==> src/rtl/seq_shifter.sv <==
// Multi-cycle shift/rotate unit: moves the operand at most STEP bit positions per clock
// and reports the finished value with a one-cycle done pulse.
module seq_shifter #(
  parameter  int XLEN = 32,
  parameter  int STEP = 1,
  localparam int SHW  = $clog2(XLEN)
) (
  input  logic            clk,
  input  logic            rst,
  input  logic            start,
  input  logic [XLEN-1:0] a,
  input  logic [SHW-1:0]  shamt,
  input  logic [2:0]      op,
  output logic            busy,
  output logic            done,
  output logic [XLEN-1:0] result
);

  typedef enum logic [0:0] {
    ST_IDLE  = 1'b0,
    ST_SHIFT = 1'b1
  } state_t;

  localparam logic [SHW:0] STEP_C = (SHW+1)'(STEP);
  localparam logic [SHW:0] XLEN_C = (SHW+1)'(XLEN);

  state_t          r_state;
  logic [XLEN-1:0] r_data;
  logic [SHW:0]    r_cnt;
  logic [2:0]      r_op;
  logic            r_busy;
  logic            r_done;
  logic [XLEN-1:0] r_result;

  logic [SHW:0]    w_k;
  logic [SHW:0]    w_ror_amt;
  logic [XLEN-1:0] w_rot;
  logic [XLEN-1:0] w_shr;
  logic [XLEN-1:0] w_next;

  // NOTE: every variable written in always_comb gets a default first, so no path
  // through the block leaves it unassigned and no latch is inferred.
  always_comb begin
    w_k       = (r_cnt < STEP_C) ? r_cnt : STEP_C;
    // A left rotate by k is a right rotate by XLEN-k; both share one rotator.
    w_ror_amt = r_op[0] ? w_k : (XLEN_C - w_k);
    w_rot     = (r_data >> w_ror_amt) | (r_data << (XLEN_C - w_ror_amt));
    // SRA keeps the MSB fixed, so r_data[XLEN-1] is still the sign latched at start.
    w_shr     = r_op[1] ? $unsigned($signed(r_data) >>> w_k) : (r_data >> w_k);
    w_next    = r_data;
    if (r_op[2]) begin
      w_next = w_rot;
    end else if (r_op[0]) begin
      w_next = w_shr;
    end else begin
      w_next = r_data << w_k;
    end
  end

  // NOTE: sequential state uses non-blocking assignments only, so every register
  // samples the values from before the edge regardless of statement order.
  always_ff @(posedge clk) begin
    if (rst) begin
      r_state  <= ST_IDLE;
      r_data   <= '0;
      r_cnt    <= '0;
      r_op     <= '0;
      r_busy   <= 1'b0;
      r_done   <= 1'b0;
      r_result <= '0;
    end else begin
      r_done <= 1'b0;
      unique case (r_state)
        ST_IDLE: begin
          if (start) begin
            r_data  <= a;
            r_cnt   <= {1'b0, shamt};
            r_op    <= op;
            r_busy  <= 1'b1;
            r_state <= ST_SHIFT;
          end
        end
        ST_SHIFT: begin
          r_data <= w_next;
          r_cnt  <= r_cnt - w_k;
          if (r_cnt <= STEP_C) begin
            r_result <= w_next;
            r_done   <= 1'b1;
            r_busy   <= 1'b0;
            r_state  <= ST_IDLE;
          end
        end
        default: r_state <= ST_IDLE;
      endcase
    end
  end

  assign busy   = r_busy;
  assign done   = r_done;
  assign result = r_result;

endmodule

==> config.mk <==
export PLATFORM = ihp-sg13g2
export DESIGN_NAME = seq_shifter
export DESIGN_NICKNAME = d
export VERILOG_FILES = /design/src/rtl/seq_shifter.sv
export SDC_FILE = /design/constraint.sdc
export NUM_CORES = 1
export LEC_CHECK = 0
export ABC_AREA = 1
export BUFFER_PORTS_ARGS = -buffer_cell sg13g2_buf_4
export CORE_ASPECT_RATIO = 0.8
export CORE_MARGIN = 20
export CORE_UTILIZATION = 40
export CTS_CLUSTER_DIAMETER = 40
export CTS_CLUSTER_SIZE = 4
export DETAILED_ROUTE_END_ITERATION = 7
export HOLD_SLACK_MARGIN = 0.06
export PLACE_DENSITY = 0.62
export SLEW_MARGIN = 20
export SYNTH_ARGS = -nofsm -noshare
export SYNTH_HDL_FRONTEND = slang
export SYNTH_SLANG_ARGS = --single-unit
==> constraint.sdc <==
create_clock -name clk -period 3.1 [get_ports clk]
set_clock_uncertainty 0.05 [all_clocks]
set_input_delay 0.465 -clock clk [delete_from_list [all_inputs] [get_ports clk]]
set_output_delay 0.465 -clock clk [all_outputs]
set_load 0.02 [all_outputs]
Word level (Yosys, flattened, before mapping)
Cells that the tools add are included.

operators by class
  $add $sub $neg = 3
  magnitude comparators = 2
  equality and inequality tests = 2
  shift-type cells = 5
  mux-type cells = 16
  bitwise gates (word level) = 2
  reduce and logical (&&, ||, !) cells = 4

operators with widths
  kind                                                                      count
  32-bit 2-to-1 mux                                                         4
  32-bit one-hot mux with 2 select lines                                    1
  32-bit by 6-bit << shifter with 32-bit output                             2
  32-bit by 6-bit >> shifter with 32-bit output                             2
  32-bit bitwise OR                                                         1
  32-bit by 6-bit >>> shifter with 32-bit output                            1
  6-bit 2-to-1 mux                                                          3
  6-bit one-hot mux with 2 select lines                                     1
  6-bit subtractor (first input constant)                                   2
  6-bit by 1-bit <= comparator with 1-bit output (second input constant)    1
  6-bit by 1-bit < comparator with 1-bit output (second input constant)     1
  2-bit AND reduction                                                       3
  6-bit subtractor                                                          1
  1-bit 2-to-1 mux                                                          5
  1-bit one-hot mux with 2 select lines                                     2
  2-bit by 1-bit inequality test with 1-bit output (second input constant)  1
  2-bit inequality test (second input constant)                             1
  2-bit OR reduction                                                        1
  1-bit inverter                                                            1

word-level totals
  flip-flop bits (word level) = 76
  output and inout bits = 34
  word-level logic and storage cells = 41

Logic depth before layout (Yosys ltp)
Gate-level depths: netlist of the first run.

  depth after elaboration = 9
  gate-level depth with buffers = 9
  mapped depth without buffers = 8

Worst setup path before layout of the first run
No wires, ideal clock.

  path kind = input to register
  from = input rst
  to = register r_result[0], in the netlist result[0]
  setup time = 0.127 ns
  arrival = 0.990 ns
  slack = 1.933 ns
  cell stages on the path = 6
  cells stage by stage = buf_1 nor2_1 buf_4 inv_4 buf_4 o21ai_1

RTL lines
  what                    RTL line  RTL
  start: declaration      9         input logic rst,
  end signal: assignment  87        r_result <= w_next;
  end: declaration        33        logic [XLEN-1:0] r_result;

Worst setup path in the final report of the first run
  from = register r_cnt[2]
  to = register r_data[18]

on the way
  longest elaborated chain between the ends = 9
  elaborated cells between the ends (all ways) = 15
  those cells by class = add/sub (2); order compare (1); shift (5); mux (6); bitwise (1)

ends and longest elaborated chain
  what                                           RTL line  RTL
  start: declaration                             29        logic [SHW:0] r_cnt;
  start signal: assignment                       77        r_cnt <= {1'b0, shamt};
  start signal: assignment                       85        r_cnt <= r_cnt - w_k;
  6-bit by 1-bit < comparator with 1-bit output  44        w_k = (r_cnt < STEP_C) ? r_cnt : STEP_C;
  6-bit 2-to-1 mux (*)                           44
  6-bit subtractor                               46        w_ror_amt = r_op[0] ? w_k : (XLEN_C - w_k);
  6-bit 2-to-1 mux                               46
  6-bit subtractor                               47        w_rot = (r_data >> w_ror_amt) | (r_data << (XLEN_C - w_ror_amt));
  32-bit by 6-bit << shifter with 32-bit output  47
  32-bit bitwise OR                              47
  32-bit 2-to-1 mux (*)                          51        if (r_op[2]) begin
  32-bit one-hot mux with 2 select lines (*)     73        unique case (r_state)
  end signal: assignment                         84        r_data <= w_next;
  end: declaration                               28        logic [XLEN-1:0] r_data;

Every way passes the cells marked *; elsewhere a longest branch is shown, timed or not.
A chain may end at the register's enable or synchronous reset.

==> impl_metrics.toml, run 1 <==
[power]
p_leak_nw = 554
power.total_mw = 3.01
powerDensity_nw_per_um2 = 308
peakVddDrop_v = 0.0129

[clock_tree]
h-tree-depth = 4
cts_buffers = 17
holdBufCountCts = 0
clock-sinks = 76
path_clk_slew_ns = 0.03
insertion_delay_ns = 0.30
cts_tree = "built"
cts_resized = 0
cts_buffer_depth = 2
postCtsSetupRepairBufs = 0
clockRootBuffer = "buf_8"

[timing]
relSlewSlack = 0.859
setup_viol_count_final = 0
worst_pin_slew_ns = 0.354
finalMaxSlewViolations = 0
rsz0062_at_grt = "false"
hold_viol_final = 0
finalCritPeriodShare = 0.595
tns_ns = 0
fin_ws_ns = 1.26
drv_fanout = 1
min_period_ns = 1.84
fmax_mhz = 542

[floorplanning]
die_w_um = 193
rows = 31
taps = 0
start_util = 0.419
die_area_um2 = 31400
die_y_um = 162
core_um2 = 17900
io_pins = 77

[synth]
ys_ff_latch = 76
syn_inst = 500
synth_xor_xnor_area_share = 0
syn_area_um2 = 7500
ys_types = 25
yosysSeqAreaShare = 0.497
synthMuxAreaShare = 0
synth-simple-area-share = 0.209
synth_compound_area_frac = 0.194
ys_warn_count = 1
avgSynthCellArea_um2 = 15.0
synth_comb_area_leader = "simple AND/OR/NAND/NOR gates"

[global_route]
grt_pass1_vias = 4031
grt-ovfl-total = 0
grt_start_max_net_pins = 17
grt_pass1_wl_um = 26100
grt_usage = 0.0726
antenna_found_initial = 0

[hold_path]
hold_start = "result[13]"
hold_depth = 2
holdCritPathClass = "reg2reg"
hold_end = "result[13]"

[detailed_routing]
firstDrtPassIters = 4
wirelength_um = 16400
vias_per_cell = 5.54
ant_nets = 0
drt_iter0_drc = 177
drc = 0
wl_per_cell_um = 24.1
vias = 3781

[setup_path]
crit_type = "reg2reg"
critPathMaxFanout = 8
endpoint_kind = "flop"
worst_ep_arrival_time_ns = 1.96
rr_worst_depth = 9
r2r_start = "r_cnt[2]"
crit_start = "r_cnt[2]"
cp_data_required_time_ns = 3.22
cp-start-kind = "flop"
reg2reg_slack_ns = 1.26
reg2reg_to = "r_data[18]"

[place]
dp_slack_ns = 1.28
port_buffers = 76
dpl.hpwl_um = 13000
place_congestion = 0.511

[status]
violations = "fanout limit"
status = "complete, but fails checks"

[final_layout]
final_common_cell = "nand2_1"
area_delta_synth_final_pct = 30.5
layout_common_cells = "nand2_1, dfrbpq_1, tiehi, buf_4, a21oi_1"
diodes = 0
final_layout_size_suffix_gt1_frac = 0.161
fin_nets = 723

[flow_run]
cap_viol_max_count = 0
-- registers in the layout, indices dropped and copies added (netlist names) --
register	count
busy	1
done	1
r_cnt	6
r_data	32
r_op	3
r_state	1
result	32
-- logic make-up after synthesis --
kind of cell           Yosys count
AOI/OAI and AO/OA              148
buffers and inverters           81
DFF                             76
other                            1
and+or+nand+nor                194
-- cells in the mapped netlist, drive strengths merged --
| cell type | number | area share |
|---|---|---|
| a21oi | 65 | 0.085 |
| a22oi | 36 | 0.052 |
| and2 | 1 | 0.0012 |
| and3 | 1 | 0.0017 |
| buf | 37 | 0.063 |
| dfrbpq | 76 | 0.50 |
| inv | 44 | 0.037 |
| nand2 | 100 | 0.097 |
| nand2b | 12 | 0.015 |
| nand3 | 46 | 0.056 |
| nand4 | 2 | 0.0029 |
| nor2 | 20 | 0.020 |
| nor2b | 11 | 0.013 |
| nor3 | 1 | 0.0022 |
| o21ai | 47 | 0.057 |
| tiehi | 1 | 0.00097 |
-- per-stage QoR --
stage	instance area (um2)	util	hold WS [ns]	std cells
final	9790	0.547	0.248	682
after global routing	9790	0.547	0.263	682
after CTS	9790	0.547	0.252	682
after detailed placement	9010	0.504	0.236	661
after global placement	9010	0.504	0.227	661
after floorplan	8040	-	0.215	575
-- worst max path at each step --
stage,to,slack [ns],cells past startpoint
finish,r_data[18],1.26,9
global route,r_data[17],1.10,9
CTS,r_data[18],1.27,9
detailed placement,r_data[18],1.28,9
global placement,r_data[22],1.30,8
floorplan,result[0],1.93,6
-- layer usage --
metal	part of all wire	track usage	wire, um	vias to the layer above
Metal3	0.44	0.117	7230	69
Metal1	-	-	-	2027
Metal2	0.54	0.180	8930	1683
Metal4	0.017	0	281	2
Metal5	0.00018	0	3	-
-- power breakdown --
part           switching [mW]  internal, mW
clock                   0.325         0.775
combinational           0.269         0.165
sequential             0.0446          1.43
total                   0.639          2.37
-- critical path, stage by stage, from the launching register on --
cell and delay (ns):
dfrbpq_1 0.21, nor3_2 0.17, nand3_1 0.35, buf_1 0.18, buf_1 0.13, buf_1 0.15, buf_1 0.17, o21ai_1 0.15
nand2b_1 0.11, a21oi_2 0.06
-- final cells by class --
cell class	count	area, um2
clock buffers	17	749
clock inverters	4	21.8
fillers	1070	8100
inverters	44	274
multi-input cells	342	3020
flip-flops and latches	76	3720
tie cells	76	552
repair buffers	123	1440
Power figures use the tool's default switching activity.
==> run 2: changes to the inputs <==
- ABC_AREA: 1 -> 0
- PLACE_DENSITY: 0.62 -> 0.63
- clock period: 3.1 -> 1.6 ns (I/O delays scaled with it)
==> run 2 against run 1 <==
Compared with the run above:
- the flow still finishes with violations (fanout limit)
- die area grew 12%
- cell area grew 12%
- global-route usage shrank 0.31 points
- worst hold slack lost 0.16 ns
- via count grew 3.7%
- fmax grew 28%
- area after synthesis grew 15%
- sequential power grew 89%
- combinational power grew 95%
- sequential share of layout area shrank 4.2 points
- non-clock buffer count grew 19
- count of clock-buffer cells in the layout is the same
- critical endpoint is now r_data[17]
==> impl_metrics.toml, run 2 <==
[final_layout]
area_delta_synth_final_pct = 27.3
fin_nets = 732
design_area_um2 = 11000
final_layout_size_suffix_gt1_frac = 0.227
final_common_cell = "nand2_1"
diodes = 0
layout_common_cells = "nand2_1, buf_4, dfrbpq_1, tiehi, mux2_1"

[synth]
ys_types = 30
ys_ff_latch = 76
ys_warn_count = 1
synth.area.top_cells = "dfrbpq_1, mux2_1, nand2_1, a21oi_2, mux2_2"
avgSynthCellArea_um2 = 17.3
yosysSeqAreaShare = 0.431
syn_inst = 499
syn_area_um2 = 8640
synth_common_cells = "nand2_1, dfrbpq_1, mux2_1"
yosysMostFrequentCell = "nand2_1"
ys.flop_type = "dfrbpq_1"
yosys.area.top_type = "dfrbpq_1"
synth_top_area_share = 0.431

[setup_path]
crit_type = "reg2reg"
worst_ep_arrival_time_ns = 1.56
cp_data_required_time_ns = 1.72
cp-start-kind = "flop"
critPathMaxFanout = 8
endpoint_kind = "flop"

[detailed_routing]
ant_nets = 0
wl_metal2_um = 9690
drt_iter0_drc = 159
firstDrtPassIters = 4
vias = 3921
drc = 0
wirelength_um = 17900
wl_per_cell_um = 25.8
vias_per_cell = 5.67
metal4WireLength_um = 250
metal3WireLength_um = 7910

[timing]
setup_viol_count_final = 0
drv_fanout = 1
finalCritPeriodShare = 0.901
worst_pin_slew_ns = 0.330
relSlewSlack = 0.869
min_period_ns = 1.44
hold_viol_final = 0
tns_ns = 0
finalMaxSlewViolations = 0
rsz0062_at_grt = "false"
fmax_mhz = 694

[clock_tree]
h-tree-depth = 4
cts_buffer_depth = 2
insertion_delay_ns = 0.30
path_clk_slew_ns = 0.03
clockRootBuffer = "buf_8"
cts_tree = "built"
clock-sinks = 76
cts_buffers = 17

[floorplanning]
taps = 0
start_util = 0.411
rows = 34
die_y_um = 171
die_w_um = 204
io_pins = 77
core_um2 = 21000
die_area_um2 = 35000

[place]
port_buffers = 76
place_area_um2 = 10200
place_congestion = 0.499
dpl.hpwl_um = 14000

[power]
powerDensity_nw_per_um2 = 528
p_leak_nw = 696
combPwrFrac = 0.146
clockPowerShare = 0.371
p_int_mw = 4.66
power.share.sequential = 0.483
peakVddDrop_v = 0.00574
switching_power_mw = 1.14
p_sw_frac = 0.197

[flow_run]
cap_viol_max_count = 0

[global_route]
antenna_found_initial = 0
use_metal3 = 0.111
grt_start_max_net_pins = 17
busiest_layer = "Metal2"
grt_usage = 0.0695
use_metal2 = 0.174
grt_pass1_wl_um = 27900
grt_pass1_vias = 4262
grt-ovfl-total = 0
use_metal4 = 0.00117

[hold_path]
holdCritPathClass = "in2reg"

[status]
status = "complete, but fails checks"
violations = "fanout limit"
## run 2: logic make-up (layout without fill, tap and decap cells)
family                 Yosys count  after routing  synth area share
AOI/OAI and AO/OA              107            107             0.140
buffers and inverters           51            168            0.0756
DFF                             76             76             0.431
muxes                           91             91             0.196
other                            1             76          0.000840
and+or+nand+nor                173            173             0.157
## run 2: worst paths after layout
path / start / to / slack, ns / cells after the start
worst max-delay path: r_cnt[2] / r_data[17] / 0.16 / 6
worst min-delay path: op[0] / r_op[0] / 0.08 / 3
worst max register to register: r_cnt[2] / r_data[17] / 0.16 / 6
worst min register to register: result[28] / result[28] / 0.24 / 2
## run 2: stage by stage
step | power, mW | hold WS (ns) | setup WS (ns) | cells | utilization
floorplan | 3.46 | 0.217 | 0.438 | 574 | -
global placement | 3.65 | 0.228 | 0.216 | 669 | 0.485
detailed placement | 3.67 | 0.240 | 0.161 | 669 | 0.485
CTS | 5.84 | 0.0716 | 0.138 | 691 | 0.523
global route | 5.99 | 0.0762 | 0.0200 | 691 | 0.523
finish | 5.80 | 0.0834 | 0.159 | 691 | 0.523
## run 2: critical path, cell delays in order (launching register included)
cell,delay (ns)
dfrbpq_1,0.21
nor4_2,0.30
nand2_2,0.21
buf_8,0.14
buf_1,0.16
mux2_1,0.17
a21oi_2,0.07
## run 2: timing repair
item	CTS	global route
hold endpoints to repair	1	0
setup buffers	0	0
hold buffers	1	0
resized for setup	0	0
endpoints found under the setup margin	0	0
## run 2: per-layer routing
layer | part of all wire | vias to the layer above
Metal1 | - | 2103
Metal2 | 0.54 | 1762
Metal3 | 0.44 | 54
Metal4 | 0.014 | 2
Metal5 | 0.00034 | -
## run 2: area by class of cell
class | instances | area (um2)
clock inverter | 4 | 21.8
fill | 1205 | 10000
multi-input combinational | 371 | 4250
timing repair buffer | 142 | 1670
clock buffer | 17 | 749
tie | 76 | 552
inverter | 5 | 27.2
sequential | 76 | 3720
## run 2: power groups by stage
| stage | Combinational [mW] | Sequential, mW | Clock, mW |
|---|---|---|---|
| 5_1_grt | 0.917 | 2.81 | 2.26 |
| 2_1_floorplan | 0.661 | 2.80 | 0 |
| 3_3_place_gp | 0.833 | 2.82 | 0 |
| 6_report | 0.847 | 2.80 | 2.15 |
| 3_5_place_dp | 0.843 | 2.82 | 0 |
| 4_1_cts | 0.850 | 2.80 | 2.19 |
==> run 3: changes to the inputs <==
- CELL_PAD_IN_SITES_DETAIL_PLACEMENT: not set -> 1
- CELL_PAD_IN_SITES_GLOBAL_PLACEMENT: not set -> 2
- CORE_UTILIZATION: 40 -> 35
- PLACE_DENSITY: 0.63 -> 0.78
- SLEW_MARGIN: 20 -> not set
==> run 3 against run 2 <==
Compared with the run above:
- the run still ends with fanout limit unresolved
- critical path depth stayed put
- worst hold slack better by 0.027 ns
- flip-flop and latch count is the same
- clock power about the same
- fmax grew 7.2%
- count of clock-buffer cells in the layout unchanged
- cell area about the same
- first-iteration DRC count decreased by 25%
- largest power group unchanged
==> impl_metrics.toml, run 3 (synthesis results as in run 2) <==
[detailed_routing]
vias = 3965
vias_per_cell = 5.73
metal3WireLength_um = 8800
drc = 0
wirelength_um = 19500
wl_per_cell_um = 28.2
ant_nets = 0
wl_metal2_um = 10300
firstDrtPassIters = 4
metal4WireLength_um = 425
drt_iter0_drc = 120

[place]
place_area_um2 = 10200
dp_cells = 667
port_buffers = 76
place_congestion = 0.499
dpl.hpwl_um = 15300
dp_slack_ns = 0.241

[floorplanning]
die_w_um = 216
start_util = 0.362
die_y_um = 181
io_pins = 77
taps = 0
die_area_um2 = 38900
core_um2 = 23800
rows = 36

[final_layout]
area_delta_synth_final_pct = 27.3
final_util = 0.461
multiInputGateArea_um2 = 4250
stdcell_count = 692
design_area_um2 = 11000
fin_nets = 733
final_common_cell = "nand2_1"
layout_common_cells = "nand2_1, buf_4, dfrbpq_1, tiehi, mux2_1"
nFillCells = 1639
final_layout_size_suffix_gt1_frac = 0.228
seq_area_um2 = 3720
diodes = 0

[flow_run]
cap_viol_max_count = 0

[power]
peakVddDrop_v = 0.0246
power.total_mw = 5.80
p_leak_nw = 811
powerDensity_nw_per_um2 = 527

[clock_tree]
cts_resized = 0
cts_buffer_depth = 2
path_clk_slew_ns = 0.03
clockRootBuffer = "buf_8"
insertion_delay_ns = 0.29
cts_buffers = 17
h-tree-depth = 4
postCtsSetupRepairBufs = 0
cts_tree = "built"
clock-sinks = 76
holdBufCountCts = 4

[global_route]
grt_pass1_wl_um = 30600
grt_usage = 0.0685
grt-ovfl-total = 0
grt_pass1_vias = 4455
grt_start_max_net_pins = 17
antenna_found_initial = 0

[setup_path]
reg2reg_slack_ns = 0.26
cp_data_required_time_ns = 1.71
crit_type = "reg2reg"
cp_cell_sequence = "buf_1, nor2_1, buf_1, buf_1, a22oi_1, a21oi_2"
worst_ep_arrival_time_ns = 1.46
cpMostUsedCell = "buf_1"
endpoint_kind = "flop"
critPathMaxFanout = 8
critPathSlowestCell = "buf_1"
cp_slowest_stage_delay_ns = 0.24
cp-start-kind = "flop"

[status]
status = "complete, but fails checks"
violations = "fanout limit"

[timing]
drv_fanout = 1
setup_viol_count_final = 0
min_period_ns = 1.34
fmax_mhz = 744
worst_pin_slew_ns = 0.373
finalMaxSlewViolations = 0
relSlewSlack = 0.851
hold_viol_final = 0
fin_ws_ns = 0.256
rsz0062_at_grt = "false"
holdWs_ns = 0.110
finalCritPeriodShare = 0.840
tns_ns = 0

[hold_path]
holdCritPathClass = "in2reg"
-- run 3: cell types whose count changed in the layout (fill, tap and decap cells not counted), sizes merged --
cell | before | now
dlygate4sd3 | 1 | 4
buf | 158 | 156
-- run 3: final timing paths --
check / endpoint / startpoint / cells past startpoint
max: r_data[11] / r_state / 6
min: r_cnt[1] / shamt[1] / 3
min reg2reg: r_cnt[5] / r_cnt[5] / 2
max reg2reg: r_data[11] / r_state / 6
-- run 3: worst max-delay path: cells and delay by family, from the launching register on --
| kind | cells | cell delay, ns |
|---|---|---|
| buffers and inverters | 3 | 0.63 |
| and+or+nand+nor | 1 | 0.11 |
| DFF | 1 | 0.21 |
| AOI/OAI and AO/OA | 2 | 0.23 |
-- run 3: report_power, final --
part           switching, mW  internal, mW
Sequential            0.0817          2.72
Clock                  0.646          1.50
Combinational          0.422         0.429
Total                   1.15          4.65
-- run 3: layout make-up --
class / instances / share of cell area
Clock buffer: 17 / 0.0681
Clock inverter: 4 / 0.00198
Inverter: 5 / 0.00247
Multi-Input combinational cell: 371 / 0.387
Sequential cell: 76 / 0.339
Tie cell: 76 / 0.0502
Timing Repair Buffer: 143 / 0.152
-- run 3: routing by layer --
metal,vias up,global-route usage,part of all wire
Metal1,2111,-,-
Metal2,1808,0.164,0.53
Metal3,46,0.114,0.45
Metal4,0,0,0.022
Metal5,-,0,0
